==> src/rtl/sdram_traffic_gen_if.sv <==
// User-side request bus between sdram_traffic_gen (master) and the SDRAM controller (slave).
interface sdram_traffic_gen_if #(
  parameter int unsigned AddrWidth   = 22,
  parameter int unsigned DataWidth   = 16,
  parameter int unsigned BurstLength = 1
);
  logic                                  o_wr_req;
  logic [AddrWidth-1:0]                  o_wr_addr;
  logic [BurstLength-1:0][DataWidth-1:0] o_wr_data;
  logic                                  o_rd_req;
  logic [AddrWidth-1:0]                  o_rd_addr;
  logic [BurstLength-1:0][DataWidth-1:0] i_rd_data;
  logic                                  i_rd_rdy;

  modport master (
    output o_wr_req, o_wr_addr, o_wr_data, o_rd_req, o_rd_addr,
    input  i_rd_data, i_rd_rdy
  );

  modport slave (
    input  o_wr_req, o_wr_addr, o_wr_data, o_rd_req, o_rd_addr,
    output i_rd_data, i_rd_rdy
  );
endinterface

==> src/rtl/sdram_traffic_gen.sv <==
// Self-checking SDRAM traffic generator: writes an address-derived pattern, reads it back, compares.
// Define TRAFFIC_GEN_LFSR_ADDR_EN for Galois-LFSR addressing instead of sequential addressing.
module sdram_traffic_gen #(
  parameter int unsigned AddrWidth   = 22,
  parameter int unsigned DataWidth   = 16,
  parameter int unsigned BurstLength = 1,
  parameter int unsigned NumOps      = 256,
  parameter int unsigned AddrStride  = 1,
  parameter int unsigned ReqGap      = 16,
  parameter int unsigned RdTimeout   = 1024,
  parameter logic [15:0] Seed        = 16'hA5C3
) (
  input  logic                 i_sys_clk,
  input  logic                 i_rst_n,
  input  logic                 i_start,
  input  logic [AddrWidth-1:0] i_base_addr,
  sdram_traffic_gen_if.master  bus,
  output logic                 o_busy,
  output logic                 o_done,
  output logic                 o_pass,
  output logic                 o_timeout,
  output logic [15:0]          o_err_count,
  output logic [AddrWidth-1:0] o_fail_addr
);

  localparam int unsigned OpW  = (NumOps > 1) ? $clog2(NumOps) : 1;
  localparam int unsigned GapW = (ReqGap > 1) ? $clog2(ReqGap) : 1;
  localparam int unsigned TmoW = (RdTimeout > 1) ? $clog2(RdTimeout) : 1;
  localparam logic [OpW-1:0]  OpLast  = OpW'(NumOps - 1);
  localparam logic [GapW-1:0] GapLast = GapW'(ReqGap - 1);
  localparam logic [TmoW-1:0] TmoLast = TmoW'(RdTimeout - 1);

  typedef enum logic [2:0] {
    IDLE, WR_REQ, WR_GAP, RD_REQ, RD_WAIT, RD_GAP, DONE
  } state_e;

  state_e               state_q, state_d;
  logic [OpW-1:0]       op_q, op_d;
  logic [GapW-1:0]      gap_q, gap_d;
  logic [TmoW-1:0]      tmo_q, tmo_d;
  logic [AddrWidth-1:0] addr_q, addr_d;
  logic [AddrWidth-1:0] base_q, base_d;
  logic [15:0]          err_q, err_d;
  logic [AddrWidth-1:0] fail_q, fail_d;
  logic                 timeout_q, timeout_d;
  logic                 busy_q, busy_d;
  logic                 done_q, done_d;

  logic [AddrWidth-1:0] seed_addr, step_addr;
  logic [16:0]          mism, err_sum;
  logic                 wr_req, rd_req;

  function automatic logic [DataWidth-1:0] pattern(input logic [AddrWidth-1:0] a,
                                                   input int unsigned k);
    return (DataWidth'(a) ^ DataWidth'(Seed)) + DataWidth'(k);
  endfunction

`ifdef TRAFFIC_GEN_LFSR_ADDR_EN
  // Galois right-shift form; mask bit t-1 set for each tap t of a primitive polynomial.
  function automatic logic [31:0] lfsr_taps(input int unsigned w);
    case (w)
      3:       return 32'h0000_0006;
      4:       return 32'h0000_000C;
      5:       return 32'h0000_0014;
      6:       return 32'h0000_0030;
      7:       return 32'h0000_0060;
      8:       return 32'h0000_00B8;
      9:       return 32'h0000_0110;
      10:      return 32'h0000_0240;
      11:      return 32'h0000_0500;
      12:      return 32'h0000_0829;
      13:      return 32'h0000_100D;
      14:      return 32'h0000_2015;
      15:      return 32'h0000_6000;
      16:      return 32'h0000_D008;
      17:      return 32'h0001_2000;
      18:      return 32'h0002_0400;
      19:      return 32'h0004_0023;
      20:      return 32'h0009_0000;
      21:      return 32'h0014_0000;
      22:      return 32'h0030_0000;
      23:      return 32'h0042_0000;
      24:      return 32'h00E1_0000;
      25:      return 32'h0120_0000;
      26:      return 32'h0200_0023;
      27:      return 32'h0400_0013;
      28:      return 32'h0900_0000;
      29:      return 32'h1400_0000;
      30:      return 32'h2000_0029;
      31:      return 32'h4800_0000;
      32:      return 32'h8020_0003;
      default: return 32'h0000_0003;
    endcase
  endfunction

  localparam logic [31:0]          TapsAll  = lfsr_taps(AddrWidth);
  localparam logic [AddrWidth-1:0] TapMask  = TapsAll[AddrWidth-1:0];
  localparam logic [AddrWidth-1:0] SeedAddr = AddrWidth'(Seed);

  assign seed_addr = (i_base_addr == '0) ? SeedAddr : i_base_addr;
  assign step_addr = (addr_q >> 1) ^ (addr_q[0] ? TapMask : '0);
`else
  assign seed_addr = i_base_addr;
  assign step_addr = addr_q + AddrWidth'(AddrStride);
`endif

  assign wr_req = (state_q == WR_REQ);
  assign rd_req = (state_q == RD_REQ);

  // Address/data are gated by their strobe so the bus reads all-zero outside a request.
  assign bus.o_wr_req  = wr_req;
  assign bus.o_rd_req  = rd_req;
  assign bus.o_wr_addr = wr_req ? addr_q : '0;
  assign bus.o_rd_addr = rd_req ? addr_q : '0;

  always_comb begin
    bus.o_wr_data = '0;
    if (wr_req) begin
      for (int unsigned k = 0; k < BurstLength; k++) begin
        bus.o_wr_data[k] = pattern(addr_q, k);
      end
    end
  end

  always_comb begin
    mism = '0;
    for (int unsigned k = 0; k < BurstLength; k++) begin
      if (bus.i_rd_data[k] != pattern(addr_q, k)) begin
        mism = mism + 17'd1;
      end
    end
  end

  assign err_sum = {1'b0, err_q} + mism;

  always_comb begin
    state_d   = state_q;
    op_d      = op_q;
    gap_d     = gap_q;
    tmo_d     = tmo_q;
    addr_d    = addr_q;
    base_d    = base_q;
    err_d     = err_q;
    fail_d    = fail_q;
    timeout_d = timeout_q;
    busy_d    = busy_q;
    done_d    = done_q;

    case (state_q)
      IDLE, DONE: begin
        if (i_start) begin
          base_d    = seed_addr;
          addr_d    = seed_addr;
          op_d      = '0;
          err_d     = '0;
          fail_d    = '0;
          timeout_d = 1'b0;
          done_d    = 1'b0;
          busy_d    = 1'b1;
          state_d   = WR_REQ;
        end
      end
      WR_REQ: begin
        gap_d   = '0;
        state_d = WR_GAP;
      end
      WR_GAP: begin
        if (gap_q == GapLast) begin
          if (op_q == OpLast) begin
            // Read phase replays the write order from the latched start address.
            op_d    = '0;
            addr_d  = base_q;
            state_d = RD_REQ;
          end else begin
            op_d    = op_q + OpW'(1);
            addr_d  = step_addr;
            state_d = WR_REQ;
          end
        end else begin
          gap_d = gap_q + GapW'(1);
        end
      end
      RD_REQ: begin
        tmo_d   = TmoW'(1);
        state_d = RD_WAIT;
      end
      RD_WAIT: begin
        if (bus.i_rd_rdy) begin
          err_d = err_sum[16] ? 16'hFFFF : err_sum[15:0];
          if (mism != '0 && err_q == '0) begin
            fail_d = addr_q;
          end
          gap_d   = '0;
          state_d = RD_GAP;
        end else if (tmo_q >= TmoLast) begin
          timeout_d = 1'b1;
          busy_d    = 1'b0;
          done_d    = 1'b1;
          state_d   = DONE;
        end else begin
          tmo_d = tmo_q + TmoW'(1);
        end
      end
      RD_GAP: begin
        if (gap_q == GapLast) begin
          if (op_q == OpLast) begin
            busy_d  = 1'b0;
            done_d  = 1'b1;
            state_d = DONE;
          end else begin
            op_d    = op_q + OpW'(1);
            addr_d  = step_addr;
            state_d = RD_REQ;
          end
        end else begin
          gap_d = gap_q + GapW'(1);
        end
      end
      default: state_d = IDLE;
    endcase
  end

  always_ff @(posedge i_sys_clk or negedge i_rst_n) begin
    if (!i_rst_n) begin
      state_q   <= IDLE;
      op_q      <= '0;
      gap_q     <= '0;
      tmo_q     <= '0;
      addr_q    <= '0;
      base_q    <= '0;
      err_q     <= '0;
      fail_q    <= '0;
      timeout_q <= 1'b0;
      busy_q    <= 1'b0;
      done_q    <= 1'b0;
    end else begin
      state_q   <= state_d;
      op_q      <= op_d;
      gap_q     <= gap_d;
      tmo_q     <= tmo_d;
      addr_q    <= addr_d;
      base_q    <= base_d;
      err_q     <= err_d;
      fail_q    <= fail_d;
      timeout_q <= timeout_d;
      busy_q    <= busy_d;
      done_q    <= done_d;
    end
  end

  assign o_busy      = busy_q;
  assign o_done      = done_q;
  assign o_pass      = done_q && (err_q == '0) && !timeout_q;
  assign o_timeout   = timeout_q;
  assign o_err_count = err_q;
  assign o_fail_addr = fail_q;

endmodule

==> src/flat_wrapper.sv <==
// flat-port wrapper written by rule: the top's interface ports become plain ports
module sdram_traffic_gen_flat 
#(
  parameter int unsigned AddrWidth   = 22,
  parameter int unsigned DataWidth   = 16,
  parameter int unsigned BurstLength = 1,
  parameter int unsigned NumOps      = 256,
  parameter int unsigned AddrStride  = 1,
  parameter int unsigned ReqGap      = 16,
  parameter int unsigned RdTimeout   = 1024,
  parameter logic [15:0] Seed        = 16'hA5C3
)
  (i_sys_clk, i_rst_n, i_start, i_base_addr, o_busy, o_done, o_pass, o_timeout, o_err_count, o_fail_addr, bus_o_wr_req, bus_o_wr_addr, bus_o_wr_data, bus_o_rd_req, bus_o_rd_addr, bus_i_rd_data, bus_i_rd_rdy);
  sdram_traffic_gen_if #(.AddrWidth(AddrWidth), .DataWidth(DataWidth), .BurstLength(BurstLength)) bus_i ();
  input  logic i_sys_clk;
  input  logic i_rst_n;
  input  logic i_start;
  input  logic [AddrWidth-1:0] i_base_addr;
  output logic o_busy;
  output logic o_done;
  output logic o_pass;
  output logic o_timeout;
  output logic [15:0] o_err_count;
  output logic [AddrWidth-1:0] o_fail_addr;
  output wire logic [$bits(bus_i.o_wr_req)-1:0] bus_o_wr_req;
  output wire logic [$bits(bus_i.o_wr_addr)-1:0] bus_o_wr_addr;
  output wire logic [$bits(bus_i.o_wr_data)-1:0] bus_o_wr_data;
  output wire logic [$bits(bus_i.o_rd_req)-1:0] bus_o_rd_req;
  output wire logic [$bits(bus_i.o_rd_addr)-1:0] bus_o_rd_addr;
  input wire logic [$bits(bus_i.i_rd_data)-1:0] bus_i_rd_data;
  input wire logic [$bits(bus_i.i_rd_rdy)-1:0] bus_i_rd_rdy;
  assign bus_o_wr_req = bus_i.o_wr_req;
  assign bus_o_wr_addr = bus_i.o_wr_addr;
  assign bus_o_wr_data = bus_i.o_wr_data;
  assign bus_o_rd_req = bus_i.o_rd_req;
  assign bus_o_rd_addr = bus_i.o_rd_addr;
  assign bus_i.i_rd_data = bus_i_rd_data;
  assign bus_i.i_rd_rdy = bus_i_rd_rdy;
  sdram_traffic_gen #(.AddrWidth(AddrWidth), .DataWidth(DataWidth), .BurstLength(BurstLength), .NumOps(NumOps), .AddrStride(AddrStride), .ReqGap(ReqGap), .RdTimeout(RdTimeout), .Seed(Seed)) u_core (.i_sys_clk(i_sys_clk), .i_rst_n(i_rst_n), .i_start(i_start), .i_base_addr(i_base_addr), .bus(bus_i), .o_busy(o_busy), .o_done(o_done), .o_pass(o_pass), .o_timeout(o_timeout), .o_err_count(o_err_count), .o_fail_addr(o_fail_addr));
endmodule
==> config.mk <==
export PLATFORM = asap7
export DESIGN_NAME = sdram_traffic_gen_flat
export DESIGN_NICKNAME = d
export VERILOG_FILES = /design/src/rtl/sdram_traffic_gen_if.sv /design/src/rtl/sdram_traffic_gen.sv /design/src/flat_wrapper.sv
export SDC_FILE = /design/constraint.sdc
export NUM_CORES = 1
export LEC_CHECK = 0
export BUFFER_PORTS_ARGS = -buffer_cell BUFx4_ASAP7_75t_R
export CORE_ASPECT_RATIO = 0.8
export CORE_MARGIN = 1
export CORE_UTILIZATION = 39
export CORNER = TC
export DETAILED_ROUTE_END_ITERATION = 10
export GPL_TIMING_DRIVEN = 1
export PLACE_DENSITY = 0.7
export SYNTH_ARGS = -nofsm -noshare
export SYNTH_HDL_FRONTEND = slang
export SYNTH_SLANG_ARGS = --single-unit
==> constraint.sdc <==
# times in ps, capacitances in fF
create_clock -name i_sys_clk -period 830 [get_ports i_sys_clk]
set_clock_uncertainty 10 [all_clocks]
set_input_delay 41.5 -clock i_sys_clk [delete_from_list [all_inputs] [get_ports i_sys_clk]]
set_output_delay 41.5 -clock i_sys_clk [all_outputs]
set_load 1 [all_outputs]
==> results of run 1 <==
==> power groups by stage <==
stage / Clock, µW / Sequential, µW / Combinational [µW]
2_1_floorplan: 0 / 259 / 378
3_3_place_gp: 0 / 286 / 465
3_5_place_dp: 0 / 288 / 469
4_1_cts: 87.5 / 283 / 471
5_1_grt: 91.9 / 288 / 495
6_report: 86.0 / 284 / 472
==> cell type report <==
cell class / count / area, µm²
Clock buffer: 10 / 1.09
Clock inverter: 6 / 1.06
Fill cell: 1329 / 128
Inverter: 107 / 4.68
Multi-Input combinational cell: 487 / 49.5
Sequential cell: 110 / 41.7
Tap cell: 104 / 3.03
Tie cell: 110 / 4.81
Timing Repair Buffer: 173 / 16.9
==> worst paths after layout <==
check / from / to / slack, ps / depth (start not counted)
max in group asynchronous: i_rst_n / u_core.op_q[5] / 727 / 3
hold / removal: i_base_addr[5] / u_core.base_q[5] / 4 / 3
setup reg to reg: u_core.state_q[2] / u_core.o_fail_addr[4] / 245 / 7
hold reg to reg: u_core.o_fail_addr[7] / u_core.o_fail_addr[7] / 45 / 1
setup / recovery: u_core.state_q[2] / u_core.o_fail_addr[4] / 245 / 7
min in group asynchronous: i_rst_n / u_core.o_fail_addr[5] / 26 / 3
==> cell families (layout without fill, tap and decap cells) <==
| kind of cell | count (synthesis) | count (layout) |
|---|---|---|
| AO/OA/AOI/OAI | 215 | 215 |
| XOR/XNOR | 24 | 24 |
| buffers and inverters | 163 | 296 |
| flip-flops | 110 | 110 |
| other | 1 | 110 |
| AND/OR/NAND/NOR | 248 | 248 |
==> state kept, by name, indices dropped and copies added (netlist names) <==
| register | cells |
|---|---|
| u_core.o_busy | 1 |
| u_core.tmo_q | 10 |
| u_core.o_timeout | 1 |
| u_core.o_err_count | 16 |
| u_core.state_q | 3 |
| u_core.base_q | 22 |
| u_core.o_fail_addr | 22 |
| u_core.addr_q | 22 |
| u_core.gap_q | 4 |
| u_core.o_done | 1 |
| u_core.op_q | 8 |
==> layout by cell type, fill, tap and decap left out, types with 20 or more instances in the layout <==
cell type | netlist | routed
BUFx2 | 49 | 22
AO21x1 | 90 | 90
DFFASRHQNx1 | 110 | 110
BUFx4 | 0 | 154
OR3x1 | 36 | 36
NOR2x1 | 50 | 50
INVx1 | 107 | 107
TIEHIx1 | 1 | 110
AND3x1 | 23 | 23
OR4x1 | 20 | 20
AND2x2 | 61 | 61
OAI21x1 | 21 | 21
OA21x2 | 44 | 44
==> synth_stat cells <==
library cell	instances
AND2x2	61
AND3x1	23
AND4x1	19
AND5x1	4
AO21x1	90
AO221x1	11
AO222x2	8
AO22x1	12
AO22x2	1
AO32x1	13
AOI211x1	1
AOI21x1	6
AOI221x1	1
AOI22x1	2
BUFx2	49
BUFx3	6
BUFx6f	1
DFFASRHQNx1	110
INVx1	107
NAND2x1	18
NOR2x1	50
NOR3x1	1
OA211x2	3
OA21x2	44
OAI21x1	21
OAI22x1	2
OR2x2	12
OR3x1	36
OR4x1	20
OR5x1	4
TIEHIx1	1
XNOR2x1	1
XNOR2x2	11
XOR2x2	12
==> critical path: stages, from the launching register on <==
cell and delay [ps]:
DFFASRHQNx1 89, INVx1 36, AND3x1 114, NAND2x1 26, AND2x2 41, AO21x1 77
INVx1 120, OA21x2 47
==> through the flow <==
stage / std cells / utilization, % / hold WS [ps] / setup WS, ps / area (µm²)
floorplan: 870 / - / 10.3 / 451 / 105
global placement: 1069 / 47.4 / 46.4 / 268 / 119
detailed placement: 1069 / 47.4 / 47.0 / 252 / 119
CTS: 1093 / 48.5 / 0.269 / 250 / 122
global route: 1107 / 48.9 / 0.226 / 223 / 123
finish: 1107 / 48.9 / 3.93 / 245 / 123
==> per-layer routing <==
| layer | GRT usage [%] | vias to the layer above |
|---|---|---|
| M1 | - | 2956 |
| M2 | 24.2 | 4513 |
| M3 | 17.0 | 654 |
| M4 | 3.07 | 105 |
| M5 | 2.04 | 0 |
| M6 | 0 | 0 |
| M7 | 0 | - |
==> repair_timing <==
action | CTS | global route
hold buffers | 8 | 14
setup endpoints to repair | 0 | 0
hold endpoints to repair | 49 | 14
==> flow_summary_export.csv, run 1 <==
group,metric,value,unit
run_status,status,"finished clean",
floorplanning,dieArea,325,µm²
setup_path,critPathKind,"reg2reg",
cts,post_cts_resized,0,
power_and_ir_drop,power,842,µW
cts,numCtsBuffers,9,
cts,cts-root-buf,"BUFx4",
power_and_ir_drop,switching_power,351,µW
route,vias_per_cell,7.43,
synth,seq_area_frac_synth,41.6,%
power_and_ir_drop,p_leak,0.0972,µW
synth,avgSynthCellArea,0.132,µm²
route,wl_m2,989,µm
flow_run,cap_violations,0,
global_route,grt_pass1_vias,7059,
route,drc,0,
timing,rsz0062_at_grt,"no",
power_and_ir_drop,vdd_drop_max,1950,µV
power_and_ir_drop,swShare,41.7,%
synth,synth_xor_area_share,3.86,%
cts,cts.reportedPaths.clkPinSlew,33,ps
cts,h-tree-depth,3,
floorplanning,num_rows,52,
layout,diodes,0,
placement,dpl.hpwl,1900,µm
power_and_ir_drop,pwr-share-comb,56.1,%
synth,syn_inst,761,
floorplanning,die_w,19.9,µm
route,dr_wl_m3,1130,µm
floorplanning,ios,146,
setup_path,start_kind,"flop",
layout,area_delta_synth_final,22.6,%
synth,synth-simple-area-share,22.5,%
route,top_layer,"M5",
floorplanning,initial_core_util,39.9,%
placement,numPortBuffers,145,
synth,ys_top_cells_by_area,"DFFASRHQNx1 42%, AO21x1 7.9%, AND2x2 5.3%",
route,vias,8228,
placement,gp_congestion,0.594,
worst_hold_path,min_path_type,"in2reg",
cts,clockBufferDepth,2,
timing,fmax,1.71,GHz
setup_path,crit_arrival,627,ps
synth,synth_comb_area_leader,"compound AO/OA/AOI/OAI gates",
floorplanning,core-area,251,µm²
synth,synth-adder-area-share,0,%
route,m4WireLength,342,µm
timing,slew_headroom,32.3,%
power_and_ir_drop,power_frac_clock,10.2,%
setup_path,crit_required,872,ps
route,firstDrtPassIters,4,
floorplanning,dieHeight,16.3,µm
power_and_ir_drop,intPower,491,µW
synth,syn_area,100,µm²
setup_path,worstSetupEndpointType,"flop",
power_and_ir_drop,p_seq_share,33.7,%
timing,setup_viol,0,
layout,drive_gt1_share,34.0,%
global_route,grt_pass1_wl,3840,µm
global_route,grt_max_degree,68,
global_route,grt_use_total,9.40,%
synth,synth_compound_area_share,23.0,%
route,antenna_left,0,
cts,cts_tree,"done",
power_and_ir_drop,power_density,6860,mW/mm²
timing,worst_pin_slew,217,ps
global_route,overflow,0,
synth,netlist.area_leader.share,41.6,%
timing,setup_tns,0,ps
cts,cts.sinks,110,
layout,nNetsFinal,1040,
timing,maxSlewViolCount,0,
cts,postCtsSetupBuffers,0,
synth,synth_top_cell_by_area,"DFFASRHQNx1",
route,wirelength,2560,µm
timing,period_share,70.4,%
timing,finalHoldViolCount,0,
cts,clock_latency,70,ps
synth,ys_types,34,
setup_path,worstPathMaxFanout,30,
route,wl_per_cell,2.31,µm
timing,layout_min_cycle_time,585,ps
synth,yosys_register_bits,110,
synth,yosys_warnings,1,
route,drtIter0Drc,343,
No activity file was read; power rests on OpenSTA's default activity.
==> run 2, diff against run 1 <==
clock period = 550 ps   (was 830 ps; I/O delays follow)
==> run 2 against run 1 <==
  * The run now ends with hold timing unresolved
  * Sequential cell count unchanged
  * Global-route usage up 0.29 points
  * Total power is 53% higher
  * Clock-buffer cell count shrank 1
  * Routed wire length rose by 3.3%
  * Setup slack got worse by 180 ps
  * Combinational power rose by 53%
  * Critical path type is now reg2out
  * Critical endpoint is now bus_o_wr_addr[11]
  * Largest cell class unchanged
  * Highest routed layer unchanged
==> flow_summary_export.csv, run 2 (same netlist as run 1, synthesis figures left out) <==
group,metric,value,unit
floorplanning,initial_core_util,39.9,%
power_and_ir_drop,vdd_drop_max,2790,µV
timing,rsz0062_at_grt,"no",
timing,setup_tns,0,ps
layout,area_delta_synth_final,25.3,%
timing,fmax,2.05,GHz
cts,cts_tree,"done",
setup_path,worst_path_max_delay_cell,"INVx1",
timing,layout_min_cycle_time,488,ps
cts,clockBufferDepth,2,
setup_path,r2r-start,"u_core.state_q[1]",
route,vias,8334,
route,wirelength,2640,µm
power_and_ir_drop,power_frac_clock,10.5,%
route,dr_wl_m3,1190,µm
setup_path,critPathKind,"reg2out",
floorplanning,num_rows,52,
run_status,status,"complete, but fails checks",
power_and_ir_drop,intPower,742,µW
placement,dpl.hpwl,1940,µm
layout,drive_gt1_share,35.8,%
setup_path,critPathTopFamily,"buffers and inverters",
timing,holdWs,-6.96,ps
route,wl_m2,1050,µm
floorplanning,dieHeight,16.3,µm
route,wl_per_cell,2.33,µm
setup_path,crit_arrival,450,ps
setup_path,slowest_delay,104,ps
timing,finalHoldViolCount,3,
floorplanning,die_w,19.9,µm
setup_path,start_kind,"flop",
power_and_ir_drop,p_leak,0.0995,µW
layout,multiInputGateArea,49.5,µm²
power_and_ir_drop,p_seq_share,33.4,%
power_and_ir_drop,pwr-share-comb,56.1,%
global_route,grt_pass1_wl,3960,µm
placement,dpl-instance-area,119,µm²
setup_path,worstPathMaxFanout,26,
run_status,violations,"hold timing",
setup_path,worstPathCellList,"INVx1 -> OR3x1 -> INVx1 -> AND2x2 -> BUFx4",
setup_path,r2r_setup_slack,116,ps
route,drc,0,
setup_path,crit_path_frequent_cell,"INVx1",
timing,maxSlewViolCount,0,
layout,fillers,1332,
global_route,grt_max_degree,69,
global_route,overflow,0,
timing,period_share,88.7,%
power_and_ir_drop,power_density,10200,mW/mm²
global_route,grt_pass1_vias,7274,
route,antenna_left,0,
cts,clock_latency,72,ps
power_and_ir_drop,switching_power,543,µW
route,top_layer,"M5",
layout,final_cell_mix,"154 x BUFx4, 110 x DFFASRHQNx1, 110 x TIEHIx1",
placement,gp_congestion,0.587,
timing,setup_viol,0,
layout,layout_commonest_cell,"BUFx4",
layout,post-route-cell-area,126,µm²
layout,diodes,0,
cts,cts-root-buf,"BUFx4",
floorplanning,core-area,251,µm²
layout,regArea,41.7,µm²
cts,h-tree-depth,3,
layout,nNetsFinal,1068,
timing,slew_headroom,26.0,%
setup_path,worstSetupEndpointType,"output port",
cts,cts.reportedPaths.clkPinSlew,35,ps
cts,numCtsBuffers,9,
timing,worst_pin_slew,237,ps
setup_path,crit_required,513,ps
route,firstDrtPassIters,4,
floorplanning,dieArea,325,µm²
setup_path,reg2reg_depth,7,
route,vias_per_cell,7.34,
floorplanning,ios,146,
route,m4WireLength,303,µm
route,drtIter0Drc,211,
cts,cts.sinks,110,
flow_run,cap_violations,0,
worst_hold_path,min_path_type,"in2async",
setup_path,r2r_end,"u_core.addr_q[1]",
power_and_ir_drop,swShare,42.3,%
setup_path,cp.buffers_inverters,3,
placement,numPortBuffers,145,
global_route,grt_use_total,9.70,%
run 2: worst min-delay path, cell delays in order:
cell	delay (ps)
BUFx2	13
BUFx2	15
BUFx4	49
run 2: cell type report:
class	instances	area share, %
clock inverter	7	1.50
sequential	110	33.2
timing repair buffer	201	15.1
inverter	107	3.73
clock buffer	9	0.732
multi-input combinational	487	39.4
tie	110	3.83
tap	104	2.42
run 2: per-layer routing:
metal / vias up / global-route usage [%]
M1: 3013 / -
M6: 0 / 0
M5: 0 / 2.28
M2: 4562 / 25.0
M7: - / 0
M4: 109 / 2.57
M3: 650 / 17.8
run 2: worst max path at each step:
stage	startpoint	to	slack, ps	depth (start not counted)
finish	u_core.state_q[1]	bus_o_wr_addr[11]	62	5
global route	u_core.state_q[1]	bus_o_wr_addr[11]	43	5
CTS	u_core.state_q[1]	bus_o_wr_addr[11]	63	5
detailed placement	u_core.state_q[1]	u_core.addr_q[1]	128	7
global placement	u_core.state_q[1]	u_core.addr_q[1]	130	7
floorplan	u_core.addr_q[2]	u_core.addr_q[19]	171	9
run 2: through the flow:
stage | utilization, % | std cells | hold WS (ps) | total power, µW | setup WS [ps]
global route | 50.0 | 1135 | 1.10 | 1330 | 43.1
detailed placement | 47.5 | 1072 | 46.8 | 1150 | 128
finish | 50.0 | 1135 | -6.96 | 1290 | 62.4
global placement | 47.5 | 1072 | 46.4 | 1140 | 130
CTS | 49.8 | 1128 | 1.31 | 1280 | 62.6
floorplan | - | 870 | -3.66 | 962 | 171
run 2: power by group through the flow:
stage                     combinational, µW  clock, µW  sequential, µW
after floorplan                         570          0             391
after global placement                  706          0             433
after detailed placement                711          0             435
after CTS                               717        137             427
after global routing                    752        143             434
final                                   721        135             429
run 2: timing repair:
action	in CTS	in global routing
setup buffers	0	0
hold buffers	40	7
resized for setup	0	0
endpoints found under the hold margin	117	7
==> run 3, diff against run 2 <==
REMOVE_ABC_BUFFERS = 1   (was unset)
==> run 3 against run 2 <==
  * The run still ends with hold timing unresolved
  * Routed wire length fell by 3.9%
  * Clock power decreased by 7%
  * Non-clock buffer count is 14 lower
  * Final cell count fell by 1.2%
  * Sequential cell count unchanged
  * Sequential share of layout area increased by 0.53 points
  * Critical endpoint is now u_core.o_fail_addr[8]
  * Largest cell class unchanged
  * Highest routed layer unchanged
==> flow_summary_export.csv, run 3 (same netlist as run 1, synthesis figures left out) <==
group,metric,value,unit
run_status,status,"complete, but fails checks",
run_status,violations,"hold timing",
route,drtIter0Drc,264,
cts,cts-root-buf,"BUFx4",
cts,post_cts_resized,0,
cts,ctsHoldBuffers,27,
timing,holdWs,-4.79,ps
route,m4WireLength,307,µm
power_and_ir_drop,vdd_drop_max,3140,µV
placement,gp_congestion,0.582,
timing,worst_pin_slew,270,ps
flow_run,cap_violations,0,
timing,rsz0062_at_grt,"no",
route,top_layer,"M5",
cts,h-tree-depth,3,
layout,final_cell_mix,"154 x BUFx4, 110 x DFFASRHQNx1, 110 x TIEHIx1",
setup_path,start_kind,"flop",
floorplanning,core-area,251,µm²
setup_path,worstPathMaxFanout,22,
global_route,grt_use_total,9.36,%
worst_hold_path,min_path_type,"in2async",
floorplanning,dieHeight,16.3,µm
layout,layout_commonest_cell,"BUFx4",
route,dr_wl_m3,1130,µm
timing,setup_tns,0,ps
route,vias_per_cell,7.34,
floorplanning,ios,146,
route,wl_m2,987,µm
timing,maxSlewViolCount,0,
timing,finalHoldViolCount,4,
timing,layout_min_cycle_time,451,ps
cts,numCtsBuffers,9,
power_and_ir_drop,power,1270,µW
placement,numPortBuffers,145,
timing,setup_viol,0,
setup_path,worstSetupEndpointType,"flop",
timing,slew_headroom,15.6,%
placement,dp.cells,1075,
cts,postCtsSetupBuffers,0,
layout,final_cell_count_no_fill,1121,
floorplanning,num_rows,52,
timing,fmax,2.22,GHz
cts,clockBufferDepth,2,
layout,drive_gt1_share,34.9,%
cts,cts.sinks,110,
setup_path,crit_arrival,493,ps
global_route,grt_pass1_wl,3830,µm
timing,period_share,81.9,%
setup_path,crit_required,592,ps
route,drc,0,
global_route,grt_pass1_vias,7171,
cts,cts_tree,"done",
layout,area_delta_synth_final,23.4,%
floorplanning,die_w,19.9,µm
power_and_ir_drop,power_density,10300,mW/mm²
timing,final.setup.worst_slack,99.4,ps
cts,cts.reportedPaths.clkPinSlew,33,ps
floorplanning,dieArea,325,µm²
route,antenna_left,0,
power_and_ir_drop,p_leak,0.0984,µW
global_route,grt_max_degree,87,
route,wirelength,2540,µm
global_route,overflow,0,
cts,clock_latency,70,ps
route,firstDrtPassIters,4,
route,wl_per_cell,2.26,µm
layout,diodes,0,
layout,fin_util,49.2,%
placement,pre_cts_ws,109,ps
route,vias,8227,
setup_path,critPathKind,"reg2reg",
floorplanning,initial_core_util,39.9,%
placement,dpl.hpwl,1830,µm
layout,nNetsFinal,1054,
==> run 3: metal layers <==
metal,up-vias,GRT usage (%)
M7,-,0
M1,2984,-
M6,0,0
M2,4531,23.7
M4,105,2.63
M5,0,2.48
M3,607,17.3
==> run 3: report_power, final <==
part	switching, µW	internal [µW]
clock network	87.7	37.6
logic	344	373
registers	97.8	331
==> run 3: critical path, cell delays in order (launching register included) <==
cell         delay [ps]
DFFASRHQNx1          89
INVx1                35
AND3x1               37
NAND2x1              10
BUFx3                35
AND2x2               41
AO21x1               30
INVx1                91
OA21x2               49
==> run 3: path summary, 6_finish.rpt <==
check	start	endpoint	slack, ps	cells past startpoint
max	u_core.state_q[2]	u_core.o_fail_addr[8]	99	8
min	i_rst_n	u_core.o_fail_addr[3]	-5	3
max reg2reg	u_core.state_q[2]	u_core.o_fail_addr[8]	99	8
min reg2reg	u_core.o_fail_addr[14]	u_core.o_fail_addr[14]	45	1
max in group asynchronous	i_rst_n	u_core.addr_q[18]	372	4
min in group i_sys_clk	i_base_addr[15]	u_core.base_q[15]	3	4
==> run 3: stage by stage <==
| stage | hold slack, ps | instance area [µm²] |
|---|---|---|
| final | -4.79 | 124 |
| after CTS | 1.62 | 123 |
| after floorplan | -3.66 | 101 |
| after detailed placement | 46.9 | 120 |
| after global placement | 46.4 | 120 |
| after global routing | 0.0586 | 124 |
==> run 3: final cells by class <==
cell class                 instances  area [µm²]
clock inverter                     7       0.904
tie                              110        4.81
inverter                         107        4.68
multi-input combinational        487        49.5
fill                            1348         127
timing repair buffer             187        18.0
clock buffer                       9       0.919
tap                              104        3.03
sequential                       110        41.7
